$ cat config.mk
export PLATFORM = asap7
export DESIGN_NAME = bsg_age_tracker
export DESIGN_NICKNAME = d
export VERILOG_FILES = /design/src/rtl/bsg_age_tracker_pkg.sv /design/src/rtl/bsg_age_tracker_lane.sv /design/src/rtl/bsg_age_tracker.sv
export SDC_FILE = /design/constraint.sdc
export NUM_CORES = 1
export LEC_CHECK = 0
export BUFFER_PORTS_ARGS = -buffer_cell BUFx4_ASAP7_75t_R
export CAP_MARGIN = 0
export CORE_MARGIN = 1.5
export CORE_UTILIZATION = 40
export CORNER = TC
export DETAILED_ROUTE_END_ITERATION = 12
export PLACE_DENSITY = 0.69
export SYNTH_ARGS = -nofsm -noshare
export SYNTH_HDL_FRONTEND = slang
export SYNTH_SLANG_ARGS = --single-unit
$ cat constraint.sdc
# times in ps, capacitances in fF
create_clock -name clk_i -period 545 [get_ports clk_i]
set_input_delay 27.25 -clock clk_i [delete_from_list [all_inputs] [get_ports clk_i]]
set_output_delay 27.25 -clock clk_i [all_outputs]
set_load 2 [all_outputs]
$ cat src/rtl/bsg_age_tracker_pkg.sv
// bsg_age_tracker_pkg: shared types and helpers for the age tracker.
//   age_state_e : per-lane state (e_age_idle, e_age_pend)
//   ts_max()    : largest age value a ts_width-bit counter can hold
package bsg_age_tracker_pkg;

    typedef enum logic {
        e_age_idle = 1'b0,
        e_age_pend = 1'b1
    } age_state_e;

    function automatic int unsigned ts_max(input int unsigned width);
        return (32'd1 << width) - 32'd1;
    endfunction

endpackage

$ cat src/rtl/bsg_age_tracker_lane.sv
// bsg_age_tracker_lane: IDLE/PEND state and age counter for one client lane.
// Ports:
//   clk_i, reset_n_i : clock, asynchronous active-low reset
//   v_i              : client request level
//   grant_i          : lane granted this cycle (grant bit already qualified by ready)
//   sat_any_i        : some ungranted pending lane sits at max age (rescale build only)
//   sat_o            : this lane is ungranted, pending and at max age (rescale build only)
//   req_o            : lane is pending (registered)
//   yumi_o           : request consumed this cycle
//   drop_err_o       : client dropped v_i while pending and ungranted
//   age_o            : lane age, 0 while idle
// Build option: BSG_AGE_TRACKER_RESCALE_EN enables halving ages when any lane saturates.
module bsg_age_tracker_lane
    import bsg_age_tracker_pkg::*;
#(
    parameter int ts_width_p = 4
) (
    input  logic                  clk_i,
    input  logic                  reset_n_i,
    input  logic                  v_i,
    input  logic                  grant_i,
`ifdef BSG_AGE_TRACKER_RESCALE_EN
    input  logic                  sat_any_i,
    output logic                  sat_o,
`endif
    output logic                  req_o,
    output logic                  yumi_o,
    output logic                  drop_err_o,
    output logic [ts_width_p-1:0] age_o
);

    localparam logic [ts_width_p-1:0] max_lp = ts_width_p'(ts_max(ts_width_p));
    localparam logic [ts_width_p-1:0] one_lp = ts_width_p'(1);

    age_state_e            state_q, state_d;
    logic [ts_width_p-1:0] age_q, age_d, age_inc;
    logic                  pend, at_max;

    always_comb begin
        pend       = (state_q == e_age_pend);
        at_max     = (age_q == max_lp);
        req_o      = pend;
        yumi_o     = pend & grant_i;
        drop_err_o = pend & ~v_i & ~grant_i;
        age_o      = pend ? age_q : '0;
`ifdef BSG_AGE_TRACKER_RESCALE_EN
        sat_o      = pend & ~grant_i & at_max;
        // Halving every waiting lane together keeps older lanes ahead of newer ones.
        age_inc    = sat_any_i ? (age_q >> 1) + one_lp : age_q + one_lp;
`else
        age_inc    = at_max ? age_q : age_q + one_lp;
`endif
        state_d    = pend ? (grant_i ? e_age_idle : e_age_pend)
                          : (v_i ? e_age_pend : e_age_idle);
        age_d      = (pend & ~grant_i) ? age_inc : '0;
    end

    always_ff @(posedge clk_i or negedge reset_n_i) begin
        if (!reset_n_i) begin
            state_q <= e_age_idle;
            age_q   <= '0;
        end else begin
            state_q <= state_d;
            age_q   <= age_d;
        end
    end

endmodule

$ cat src/rtl/bsg_age_tracker.sv
// bsg_age_tracker: client-side front end for bsg_age_arb; turns client valid
// levels into registered requests plus per-lane ages, and closes handshakes on grant.
// Ports:
//   clk_i, reset_n_i : clock, asynchronous active-low reset
//   v_i / yumi_o     : client request levels / per-client consume strobes
//   ready_i          : downstream can take a grant; passed through as arb_ready_o
//   reqs_o, ts_o     : registered request vector and packed lane ages to the arbiter
//   grants_i         : grant vector from the arbiter
//   err_o            : sticky protocol error (multi-grant, idle grant, dropped valid)
// Build option: BSG_AGE_TRACKER_RESCALE_EN enables age rescaling on saturation.
module bsg_age_tracker
    import bsg_age_tracker_pkg::*;
#(
    parameter int inputs_p   = 4,
    parameter int ts_width_p = 4
) (
    input  logic                           clk_i,
    input  logic                           reset_n_i,
    input  logic [inputs_p-1:0]            v_i,
    output logic [inputs_p-1:0]            yumi_o,
    input  logic                           ready_i,
    output logic                           arb_ready_o,
    output logic [inputs_p-1:0]            reqs_o,
    output logic [inputs_p*ts_width_p-1:0] ts_o,
    input  logic [inputs_p-1:0]            grants_i,
    output logic                           err_o
);

    logic [inputs_p-1:0]   grant_v, drop_err;
    logic [ts_width_p-1:0] age [inputs_p];
    logic                  multi_grant, idle_grant;
    logic                  err_q, err_d;
`ifdef BSG_AGE_TRACKER_RESCALE_EN
    logic [inputs_p-1:0]   sat;
    logic                  sat_any;
    assign sat_any = |sat;
`endif

    for (genvar k = 0; k < inputs_p; k++) begin : g_lane
        bsg_age_tracker_lane #(
            .ts_width_p(ts_width_p)
        ) u_lane (
            .clk_i      (clk_i),
            .reset_n_i  (reset_n_i),
            .v_i        (v_i[k]),
            .grant_i    (grant_v[k]),
`ifdef BSG_AGE_TRACKER_RESCALE_EN
            .sat_any_i  (sat_any),
            .sat_o      (sat[k]),
`endif
            .req_o      (reqs_o[k]),
            .yumi_o     (yumi_o[k]),
            .drop_err_o (drop_err[k]),
            .age_o      (age[k])
        );
        assign ts_o[k*ts_width_p +: ts_width_p] = age[k];
    end

    always_comb begin
        grant_v     = grants_i & {inputs_p{ready_i}};
        // x & (x-1) is nonzero exactly when more than one bit is set.
        multi_grant = |(grants_i & (grants_i - inputs_p'(1)));
        idle_grant  = |(grants_i & ~reqs_o);
        err_d       = err_q | (ready_i & (multi_grant | idle_grant)) | (|drop_err);
    end

    always_ff @(posedge clk_i or negedge reset_n_i) begin
        if (!reset_n_i) err_q <= 1'b0;
        else            err_q <= err_d;
    end

    assign err_o       = err_q;
    assign arb_ready_o = ready_i;

endmodule

# After elaboration in Yosys (flattened, before gate mapping)
# Index checks and enable logic that the tools add are counted.
dict set report totals {
  in_bits 11
  regBits 21
}
dict set report op_classes {
  eq_ne 8
  add_sub_neg 5
  bitwise_logic 32
  muxes 24
  reduce_logical 3
}
# cell count
set ops {}
lappend ops {{4-bit 2-to-1 mux} 12}
lappend ops {{1-bit bitwise AND} 17}
lappend ops {{4-bit by 1-bit adder with 4-bit output, second input constant} 4}
lappend ops {{4-bit == test, second input constant} 4}
lappend ops {{4-bit bitwise AND} 3}
lappend ops {{1-bit 2-to-1 mux} 12}
lappend ops {{4-bit OR reduction} 3}
lappend ops {{2-bit inequality test, second input constant} 4}
lappend ops {{1-bit inverter} 8}
lappend ops {{4-bit inverter} 1}
lappend ops {{4-bit by 1-bit subtractor with 4-bit output, second input constant} 1}
lappend ops {{1-bit bitwise OR} 3}

# Longest topological paths before layout
# Gate-level depths: netlist (run 1).
dict set report logic_depth {
  word_depth 7
  depth_mapped 4
  mapped_depth_nobuf 3
}

# By module
# A second synthesis (run 1) with hierarchy kept.
dict set report unflattened {
  cells_unflattened 152
  area_unflattened_um2 20.164
}
# module cells_each n_inst area_per_inst_um2 seq_area_each_um2
set modules_own_cells {}
lappend modules_own_cells {bsg_age_tracker_lane 33 4 4.549 1.895}
lappend modules_own_cells {bsg_age_tracker 20 1 1.968 0.379}

# Worst setup path after synthesis (run 1)
# Ideal clock, no wire load.
dict set report synth_timing {
  path_type {flip-flop to flip-flop}
  startpoint {reg g_lane[2].u_lane.state_q}
  endpoint {reg err_q, in the netlist err_o}
  path_buffers 1
  path_slack_ps 348.9
  required_ps 536.5
  path_stages_with_launch 5
  arrival_ps 187.6
  cell_sequence {DFFASRHQNx1 -> BUFx6f -> OR4x1 -> AO222x2 -> OR4x1}
}
dict set report synth_between {
  elab_chain_len 7
}
# element line
set synth_lines {}
lappend synth_lines {{start, declared} bsg_age_tracker_lane.sv:35} ;# age_state_e state_q, state_d;
lappend synth_lines {{start signal, assigned} bsg_age_tracker_lane.sv:60} ;# state_q <= e_age_idle;
lappend synth_lines {{start signal, assigned} bsg_age_tracker_lane.sv:63} ;# state_q <= state_d;
lappend synth_lines {{4-bit inverter} bsg_age_tracker.sv:63} ;# idle_grant = |(grants_i & ~reqs_o);
lappend synth_lines {{4-bit bitwise AND} bsg_age_tracker.sv:63}
lappend synth_lines {{4-bit OR reduction} bsg_age_tracker.sv:63}
lappend synth_lines {{1-bit bitwise OR} bsg_age_tracker.sv:64} ;# err_d = err_q | (ready_i & (multi_grant | idle_grant)) | (|drop_err);
lappend synth_lines {{1-bit bitwise AND} bsg_age_tracker.sv:64}
lappend synth_lines {{1-bit bitwise OR} bsg_age_tracker.sv:64}
lappend synth_lines {{1-bit bitwise OR *} bsg_age_tracker.sv:64}
lappend synth_lines {{via err_d} bsg_age_tracker.sv:32} ;# logic err_q, err_d;
lappend synth_lines {{end signal, assigned} bsg_age_tracker.sv:69} ;# else err_q <= err_d;
lappend synth_lines {{end, declared} bsg_age_tracker.sv:32}
# The timed path passes the listed nets; every way through them passes the cells marked *.
# A chain may end at the register's enable or synchronous reset.

# Final worst setup path (run 1)
dict set report layout_timing {
  startpoint {reg g_lane[0].u_lane.state_q}
  endpoint {out yumi_o[0]}
}
dict set report layout_between {
  elab_chain_len 1
}
# element line
set layout_lines {}
lappend layout_lines {{start, declared} bsg_age_tracker_lane.sv:35}
lappend layout_lines {{start signal, assigned} bsg_age_tracker_lane.sv:60}
lappend layout_lines {{start signal, assigned} bsg_age_tracker_lane.sv:63}
lappend layout_lines {{1-bit bitwise AND} bsg_age_tracker_lane.sv:43} ;# yumi_o = pend & grant_i;
lappend layout_lines {{end, declared} bsg_age_tracker.sv:20} ;# output logic [inputs_p-1:0] yumi_o,
# No other way between the ends.

==> results.ini, run 1 <==
[synthesis]
synth_top_area_share = 0.433
synth_cells = 143
yosysSeqAreaShare = 0.433
synthArstFlopShare = 1.00
syn_area_um2 = 18.4
ys_types = 20
ys_top_cells_by_area = DFFASRHQNx1 43%, NOR2x1 10%, AOI21x1 7.0%, BUFx2 6.7%, INVx1 5.2%
ys_warn_count = 1
yosysMostFrequentCell = INVx1
yosys.area.top_type = DFFASRHQNx1
syn_area_per_cell_um2 = 0.129
ys_ff_latch = 21
synthFlopType = DFFASRHQNx1
synth_common_cells = 22 x INVx1, 21 x DFFASRHQNx1, 21 x NOR2x1

[worst_setup_path]
rr_worst_depth = 3
rr_startpoint = g_lane[2].u_lane.req_o$_DFF_PN0_
endpoint = yumi_o[0]
crit_type = flip-flop to primary output
crit_family = flip-flops
slowest_stage = DFFASRHQNx1
cp_max_fo = 8
cp.arrival_ps = 237
crit_chain = INVx1 > AND3x1 > BUFx4
timing.rr.end = err_o$_DFF_PN0_
r2r_slack_ps = 323
cp-end-kind = primary output
cpPeakStageDelay_ps = 98
crit_start = g_lane[0].u_lane.req_o$_DFF_PN0_
cp-start-kind = flip-flop
path_buf_inv = 2
worstPathRequired_ps = 518
cp_num_cells = 3

[timing]
finClkSkew_ps = 4.03
hold_viol = 0
slew_headroom = 0.705
tightest_slew_ps = 94.4
setup_slack_ps = 280
rsz0062_at_grt = no
setup_tns_ps = 0
finalSetupViolCount = 0
finalCritPeriodShare = 0.486
fmax_mhz = 3780
slew_violations = 0
final.min_clock_period_ps = 265

[cts]
cts_buffers = 3
cts-htree-levels = 1
cts-hold-fix-buffers = 2
clk_latency_ps = 47
cts_tree = done
postCtsSetupBuffers = 0
post_cts_resized = 0
clock-sinks = 21
clockBufferDepth = 2
cts_root_buf = BUFx2
path_clk_slew_ps = 35

[route]
postRouteAntennaNets = 0
remaining_drc_errors = 0
detail_route.wl_per_cell_um = 1.57
routed.top_layer = M5
vias = 1326
via_per_inst = 5.67
wl_m4_um = 42
firstDrtPassIters = 4
dr_wl_m3_um = 175
routed_wl_um = 368
drtIter0Drc = 47
wl_m2_um = 137

[die]
ioPinCount = 37
fp-row-count = 24
fp.dieArea_um2 = 95.7
start_util = 0.421
die_h_um = 9.78
core-area_um2 = 43.7
die_x_um = 9.78

[placed_design]
dp.cells = 227
portBuffers = 36
pre_cts_slack_ps = 327
gp_congestion = 0.531
dp_hpwl_um = 301

[min_path]
hold_path.class = input port to flip-flop

[finish]
fin_cells = 234
antenna_cells = 0
drive_above_1_share = 0.296
layout.nets = 198
syn_to_final_growth_pct = 26.6

[outcome]
status = finished, final reports clean

[global_route]
grt_pass1_wl_um = 614
grt_max_degree = 22
grt_pass1_vias = 1289
gr-usage-all-layers = 0.0483
grt_overflow = 0

[power]
ir_drop_uv = 822
p_leak_nw = 16.7
p_per_area_nw_per_um2 = 4810

[job]
drv_cap = 0

cell usage in the layout (no fill, tap or decap), drive strengths merged:
| master | count |
|---|---|
| OAI22 | 1 |
| INV | 22 |
| OR3 | 11 |
| TIEHI | 21 |
| OAI21 | 3 |
| OA211 | 3 |
| AND2 | 4 |
| AOI21 | 11 |
| AO21 | 4 |
| BUF | 43 |
| NOR2 | 21 |
| AND3 | 6 |
| AOI211 | 2 |
| AO222 | 1 |
| NAND2 | 2 |
| OA21 | 4 |
| OR4 | 6 |
| DFFASRHQN | 21 |
cells by family after synthesis:
group,Yosys count,share of synthesized area
AOI/OAI and AO/OA,29,0.185
and+or+nand+nor,50,0.242
other,1,0.00238
DFF,21,0.433
buffers and inverters,42,0.137
through the flow:
step / power (mW) / utilization / cell area (um^2) / hold slack [ps]
floorplan: 0.0811 / - / 19.3 / 6.09
global placement: 0.0913 / 0.521 / 22.8 / 38.2
detailed placement: 0.0921 / 0.521 / 22.8 / 38.4
CTS: 0.113 / 0.531 / 23.2 / 0.597
global route: 0.117 / 0.533 / 23.3 / 0.261
finish: 0.112 / 0.533 / 23.3 / 2.35
sequential cells by signal, summed over array words and instances, names as in the netlist:
signal and cells:
g_lane.u_lane.req_o 4, g_lane.u_lane.age_q 16, err_o 1
worst min-delay path: stages:
cell and delay (ps):
BUFx4 23, INVx1 10, AOI21x1 9
layer usage:
metal | track usage | up-vias
M5 | 0.0142 | 0
M1 | - | 517
M6 | 0 | 0
M7 | 0 | -
M4 | 0.0246 | 18
M3 | 0.0902 | 80
M2 | 0.107 | 711
worst min-delay path by stage:
stage                     cells past startpoint      start                               endpoint
after floorplan                               0  reset_n_i                        err_o$_DFF_PN0_
after global placement                        1  reset_n_i  g_lane[3].u_lane.age_q[3]$_DFFE_PN0P_
after detailed placement                      1  reset_n_i  g_lane[3].u_lane.age_q[0]$_DFFE_PN0P_
after CTS                                     3     v_i[3]       g_lane[3].u_lane.req_o$_DFF_PN0_
after global routing                          3     v_i[3]       g_lane[3].u_lane.req_o$_DFF_PN0_
final                                         3     v_i[3]       g_lane[3].u_lane.req_o$_DFF_PN0_
final cells by class:
type	count	area, um^2
Sequential cell	21	7.96
Fill cell	257	20.4
Inverter	22	0.962
Clock buffer	4	0.292
Multi-Input combinational cell	79	7.87
Tie cell	21	0.919
Timing Repair Buffer	39	3.89
Tap cell	48	1.40
power by group:
| part | internal [mW] | switching [mW] |
|---|---|---|
| logic | 0.0195 | 0.0165 |
| clock network | 0.00751 | 0.0135 |
| registers | 0.0412 | 0.0138 |
No activity file was read; power rests on OpenSTA's default activity.
==> inputs of run 2 (changes only) <==
ABC_AREA = 1   (was not set)
clock period = 270 ps   (was 545 ps; I/O delays follow)
==> run 2 against run 1 <==
Net effect: hold slack better by 3.1 ps; synthesized cell count is 6.3% lower; cell area is 3.3% higher; global-route usage is 0.26 points lower; critical path type unchanged.
==> results.ini, run 2 <==
[finish]
syn_to_final_growth_pct = 30.7
drive_above_1_share = 0.397
fin_area_um2 = 24.1
largest_register_ffs = 16
sequential_cell_area_um2 = 7.96
top_register = g_lane.u_lane.age_q
antenna_cells = 0
mostFrequentLayoutCells = 36 x BUFx4, 29 x NOR2x1, 21 x DFFASRHQNx1, 21 x TIEHIx1
multi_input_area_um2 = 8.49
n_fill_cell = 250
layout.nets = 201
final_common_cell = BUFx4

[global_route]
grt_pass1_wl_um = 576
grt_max_degree = 22
gr-usage-all-layers = 0.0458
grt_overflow = 0
grt_pass1_vias = 1220

[synthesis]
yosysMostFrequentCell = NOR2x1
synthFlopType = DFFASRHQNx1
ys_ff_latch = 21
ys_top_cells_by_area = DFFASRHQNx1 43%, NOR2x1 14%, OA21x2 5.5%, XOR2x2 5.2%, NAND2x1 4.8%
ys_types = 19
yosysSeqAreaShare = 0.432
synth_top_area_share = 0.432
ys_warn_count = 1
yosys.area.top_type = DFFASRHQNx1
syn_area_um2 = 18.4
syn_area_per_cell_um2 = 0.137
synth_common_cells = 29 x NOR2x1, 21 x DFFASRHQNx1, 11 x INVx1
synthArstFlopShare = 1.00
synth_cells = 134

[die]
start_util = 0.421
fp.dieArea_um2 = 95.7
ioPinCount = 37
core-area_um2 = 43.7
die_h_um = 9.79
die_x_um = 9.79
fp-row-count = 24

[cts]
cts-htree-levels = 1
clock-sinks = 21
post_cts_resized = 0
clockBufferDepth = 2
path_clk_slew_ps = 36
clk_latency_ps = 47
cts_buffers = 3
cts_root_buf = BUFx2
cts_tree = done

[worst_setup_path]
cp-end-kind = primary output
slowest_stage = DFFASRHQNx1
crit_chain = NOR2x1 > BUFx4
cp-start-kind = flip-flop
cp.arrival_ps = 219
cpPeakStageDelay_ps = 104
worstPathRequired_ps = 257
cp_max_fo = 9
crit_type = flip-flop to primary output

[route]
dr_wl_m3_um = 165
drtIter0Drc = 8
detail_route.wl_per_cell_um = 1.44
via_per_inst = 5.36
wl_m4_um = 34
wl_m2_um = 130
vias = 1270
postRouteAntennaNets = 0
remaining_drc_errors = 0
firstDrtPassIters = 2
routed_wl_um = 341

[power]
p_leak_nw = 18.3
p_per_area_nw_per_um2 = 11900
ir_drop_uv = 2390

[min_path]
hold_path.class = input port to flip-flop

[timing]
finalSetupViolCount = 0
rsz0062_at_grt = no
tightest_slew_ps = 101
slew_violations = 0
finClkSkew_ps = 3.65
hold_viol = 0
slew_headroom = 0.685
finalCritPeriodShare = 0.861
final.min_clock_period_ps = 233
fmax_mhz = 4300
setup_tns_ps = 0

[placed_design]
portBuffers = 36
dp_hpwl_um = 281
place_area_um2 = 23.3
gp_congestion = 0.486

[outcome]
status = finished, final reports clean

[job]
drv_cap = 0

run 2: cell count changes after synthesis, sizes merged, moves of 6 or more:
cell	delta
OR3	-11
NAND2	+9
INV	-8
NOR2	+8
AOI21	-6
BUF	-6
OA21	+6
OR4	-6
XOR2	+6
run 2: layout make-up:
class                           count  area share
Tap cell                           48      0.0581
Tie cell                           21      0.0382
Multi-Input combinational cell     84       0.353
Timing Repair Buffer               45       0.181
Inverter                           14      0.0273
Sequential cell                    21       0.331
Clock buffer                        4      0.0121
run 2: metrics by stage:
step | setup slack, ps | total power, mW | instances | utilization | hold WS [ps]
2_1_floorplan | 87.6 | 0.215 | 154 | - | -7.66
3_3_place_gp | 79.5 | 0.243 | 226 | 0.532 | 24.9
3_5_place_dp | 76.3 | 0.245 | 226 | 0.532 | 24.3
4_1_cts | 36.9 | 0.289 | 237 | 0.550 | 3.80
5_1_grt | 29.8 | 0.297 | 237 | 0.550 | 3.26
6_report | 37.5 | 0.286 | 237 | 0.550 | 5.49
run 2: report_power, final:
group	internal [mW]	switching [mW]	leakage, nW
Sequential	0.0919	0.0255	3.34
Combinational	0.0674	0.0582	14.6
Clock	0.0152	0.0276	0.273
Total	0.175	0.111	18.3
run 2: routing by layer:
metal,global-route usage,share of wire,up-vias
M1,-,-,500
M3,0.0896,0.48,70
M6,0,0,0
M4,0.0208,0.10,20
M5,0.0151,0.029,0
M7,0,0,-
M2,0.0975,0.38,680
run 2: kinds of logic (layout without fill, tap and decap cells):
| logic type | count (synthesis) | after routing | share of synthesized area |
|---|---|---|---|
| compound gates | 30 | 30 | 0.177 |
| xor+xnor | 6 | 6 | 0.0523 |
| buf+inv | 28 | 63 | 0.105 |
| flops | 21 | 21 | 0.432 |
| other cells | 1 | 21 | 0.00238 |
| simple gates | 48 | 48 | 0.231 |
run 2: worst max-delay path, delay by kind of cell (launching register included):
kind,cells,cell delay (ps)
and+or+nand+nor,1,31
DFF,1,104
buffers and inverters,1,35
run 2: repair_timing:
| action | CTS | global route |
|---|---|---|
| setup buffers | 0 | 0 |
| hold endpoints to repair | 26 | 0 |
| hold buffers | 7 | 0 |
run 2: worst paths after layout:
check | start | end | slack (ps) | depth (start not counted)
worst max-delay path | g_lane[0].u_lane.req_o$_DFF_PN0_ | ts_o[1] | 37 | 2
worst min-delay path | v_i[2] | g_lane[2].u_lane.req_o$_DFF_PN0_ | 5 | 3
worst max register to register | g_lane[0].u_lane.req_o$_DFF_PN0_ | err_o$_DFF_PN0_ | 71 | 5
worst min register to register | g_lane[3].u_lane.age_q[3]$_DFFE_PN0P_ | g_lane[3].u_lane.age_q[3]$_DFFE_PN0P_ | 63 | 1
max in group asynchronous | reset_n_i | g_lane[1].u_lane.age_q[3]$_DFFE_PN0P_ | 233 | 3
min in group asynchronous | reset_n_i | g_lane[2].u_lane.age_q[1]$_DFFE_PN0P_ | 8 | 3
==> inputs of run 3 (changes only) <==
CELL_PAD_IN_SITES_DETAIL_PLACEMENT = 0   (was not set)
CELL_PAD_IN_SITES_GLOBAL_PLACEMENT = 2   (was not set)
CORE_UTILIZATION = 31   (was 40)
PLACE_DENSITY = 0.82   (was 0.69)
clock period = 200 ps   (was 270 ps; I/O delays follow)
==> run 3 against run 2 <==
Net effect: the run now ends with negative setup slack unresolved; cell area is 15% higher; die area is 20% higher; hold slack worse by 4.0 ps; count of clock-buffer cells in the layout stayed put; total power is 64% higher; critical path depth is 2 higher; largest power group unchanged; worst setup slack worse by 46 ps; combinational power is 100% higher.
==> results.ini, run 3 (synthesized netlist as in run 2, its figures left out) <==
[die]
die_h_um = 10.7
start_util = 0.318
ioPinCount = 37
die_x_um = 10.7
fp.dieArea_um2 = 115
fp-row-count = 28
core-area_um2 = 58.0

[route]
drtIter0Drc = 37
dr_wl_m3_um = 178
firstDrtPassIters = 3
remaining_drc_errors = 0
vias = 1337
postRouteAntennaNets = 0
routed_wl_um = 365
detail_route.wl_per_cell_um = 1.41
wl_m4_um = 41
wl_m2_um = 129
via_per_inst = 5.16

[timing]
slew_violations = 0
slew_headroom = 0.704
finClkSkew_ps = 3.28
setup_tns_ps = -53.9
fmax_mhz = 4800
hold_viol = 0
tightest_slew_ps = 94.6
rsz0062_at_grt = yes
finalCritPeriodShare = 1.04
final.min_clock_period_ps = 208
finalSetupViolCount = 10
setup_slack_ps = -8.29

[min_path]
min_to = g_lane[2].u_lane.req_o$_DFF_PN0_
min_path_cells = 3
worstHoldStart = v_i[2]
hold_path.class = input port to flip-flop

[worst_setup_path]
cp_max_fo = 3
timing.rr.end = err_o$_DFF_PN0_
rr_worst_depth = 6
rr_startpoint = g_lane[3].u_lane.req_o$_DFF_PN0_
worstPathRequired_ps = 190
path_buf_inv = 3
cp-end-kind = primary output
cp-start-kind = flip-flop
r2r_slack_ps = 4
crit_type = flip-flop to primary output
cp_num_cells = 4
slowest_stage = DFFASRHQNx1
crit_family = flip-flops
crit_chain = BUFx6f > INVx3 > AND3x1 > BUFx4f
cp.arrival_ps = 198
cpPeakStageDelay_ps = 73

[power]
switching_power_mw = 0.183
p_leak_nw = 23.5
intPower_mw = 0.286
switching_share = 0.390
pwr-share-seq = 0.324
p_per_area_nw_per_um2 = 17000
total_power_mw = 0.469
ir_drop_uv = 3640
clockPowerShare = 0.126
pwr-share-comb = 0.550

[job]
drv_cap = 0

[global_route]
grt_max_degree = 22
grt_pass1_vias = 1380
grt_overflow = 0
gr-usage-all-layers = 0.0418
grt_pass1_wl_um = 621

[finish]
sequential_cell_area_um2 = 7.96
drive_above_1_share = 0.527
top_register = g_lane.u_lane.age_q
syn_to_final_growth_pct = 50.1
largest_register_ffs = 16
n_fill_cell = 324
fin_cells = 259
mostFrequentLayoutCells = 21 x DFFASRHQNx1, 21 x TIEHIx1, 16 x NOR2x2
layout.nets = 215
multi_input_area_um2 = 9.42
antenna_cells = 0

[placed_design]
gp_congestion = 0.506
portBuffers = 36
dp_hpwl_um = 290
dp.cells = 239

[cts]
clk_latency_ps = 47
path_clk_slew_ps = 37
clock-sinks = 21
cts-htree-levels = 1
cts_root_buf = BUFx2
clockBufferDepth = 2
cts_buffers = 3
cts_tree = done

[outcome]
status = finished with violations
failed_checks = negative setup slack

run 3: changes by cell type in the layout (fill, tap and decap cells not counted):
cell | before | now
INVx3 | 0 | 2
NOR2x1 | 29 | 13
BUFx4 | 36 | 15
BUFx6f | 0 | 15
BUFx3 | 2 | 8
BUFx4f | 0 | 13
NOR2x2 | 0 | 16
BUFx12f | 0 | 1
INVx1 | 11 | 9
run 3: how the worst max path moves through the flow:
stage                                                 from                               endpoint  slack, ps
after floorplan           g_lane[2].u_lane.req_o$_DFF_PN0_                        err_o$_DFF_PN0_         18
after global placement    g_lane[1].u_lane.req_o$_DFF_PN0_  g_lane[1].u_lane.age_q[1]$_DFFE_PN0P_         25
after detailed placement  g_lane[1].u_lane.req_o$_DFF_PN0_  g_lane[1].u_lane.age_q[1]$_DFFE_PN0P_         25
after CTS                 g_lane[3].u_lane.req_o$_DFF_PN0_                              yumi_o[3]         -7
after global routing      g_lane[3].u_lane.req_o$_DFF_PN0_                              yumi_o[3]        -16
final                     g_lane[3].u_lane.req_o$_DFF_PN0_                              yumi_o[3]         -8
run 3: power groups by stage:
stage,logic [mW],registers [mW],clock network (mW)
floorplan,0.142,0.148,0
global placement,0.188,0.152,0
detailed placement,0.189,0.152,0
CTS,0.246,0.148,0.0598
global route,0.270,0.154,0.0634
finish,0.258,0.152,0.0593
run 3: what timing repair did:
action	4_1_cts	5_1_grt
hold buffers	7	0
pin swaps	1	3
setup endpoints to repair	22	21
setup buffers	9	0
hold endpoints to repair	26	0
resized for setup	37	21
run 3: cell type report:
class / count / area share
multi-input combinational: 84 / 0.341
sequential: 21 / 0.288
timing repair buffer: 59 / 0.243
tap: 56 / 0.0591
tie: 21 / 0.0332
inverter: 14 / 0.0258
clock buffer: 4 / 0.0105
run 3: stage by stage:
step / util / hold slack (ps) / cell area (um^2) / worst slack (ps)
after global placement: 0.413 / 21.4 / 23.9 / 25.4
final: 0.477 / 1.48 / 27.6 / -8.29
after detailed placement: 0.413 / 21.3 / 23.9 / 24.7
after global routing: 0.477 / 0.0885 / 27.6 / -16.2
after CTS: 0.463 / 1.30 / 26.8 / -7.20
after floorplan: - / -11.2 / 19.3 / 17.6
run 3: layer usage:
metal  global-route usage  share of wire  up-vias
M7                      0              0        -
M6                      0              0        0
M5                 0.0152          0.041        0
M4                 0.0197           0.11       18
M3                 0.0804           0.49       73
M2                 0.0886           0.35      718
M1                      -              -      528
run 3: worst register-to-register path: cells and delay by family, from the launching register on:
family / cells / stage delay (ps)
compound gates: 2 / 39
buf+inv: 2 / 42
flops: 1 / 73
simple gates: 2 / 31
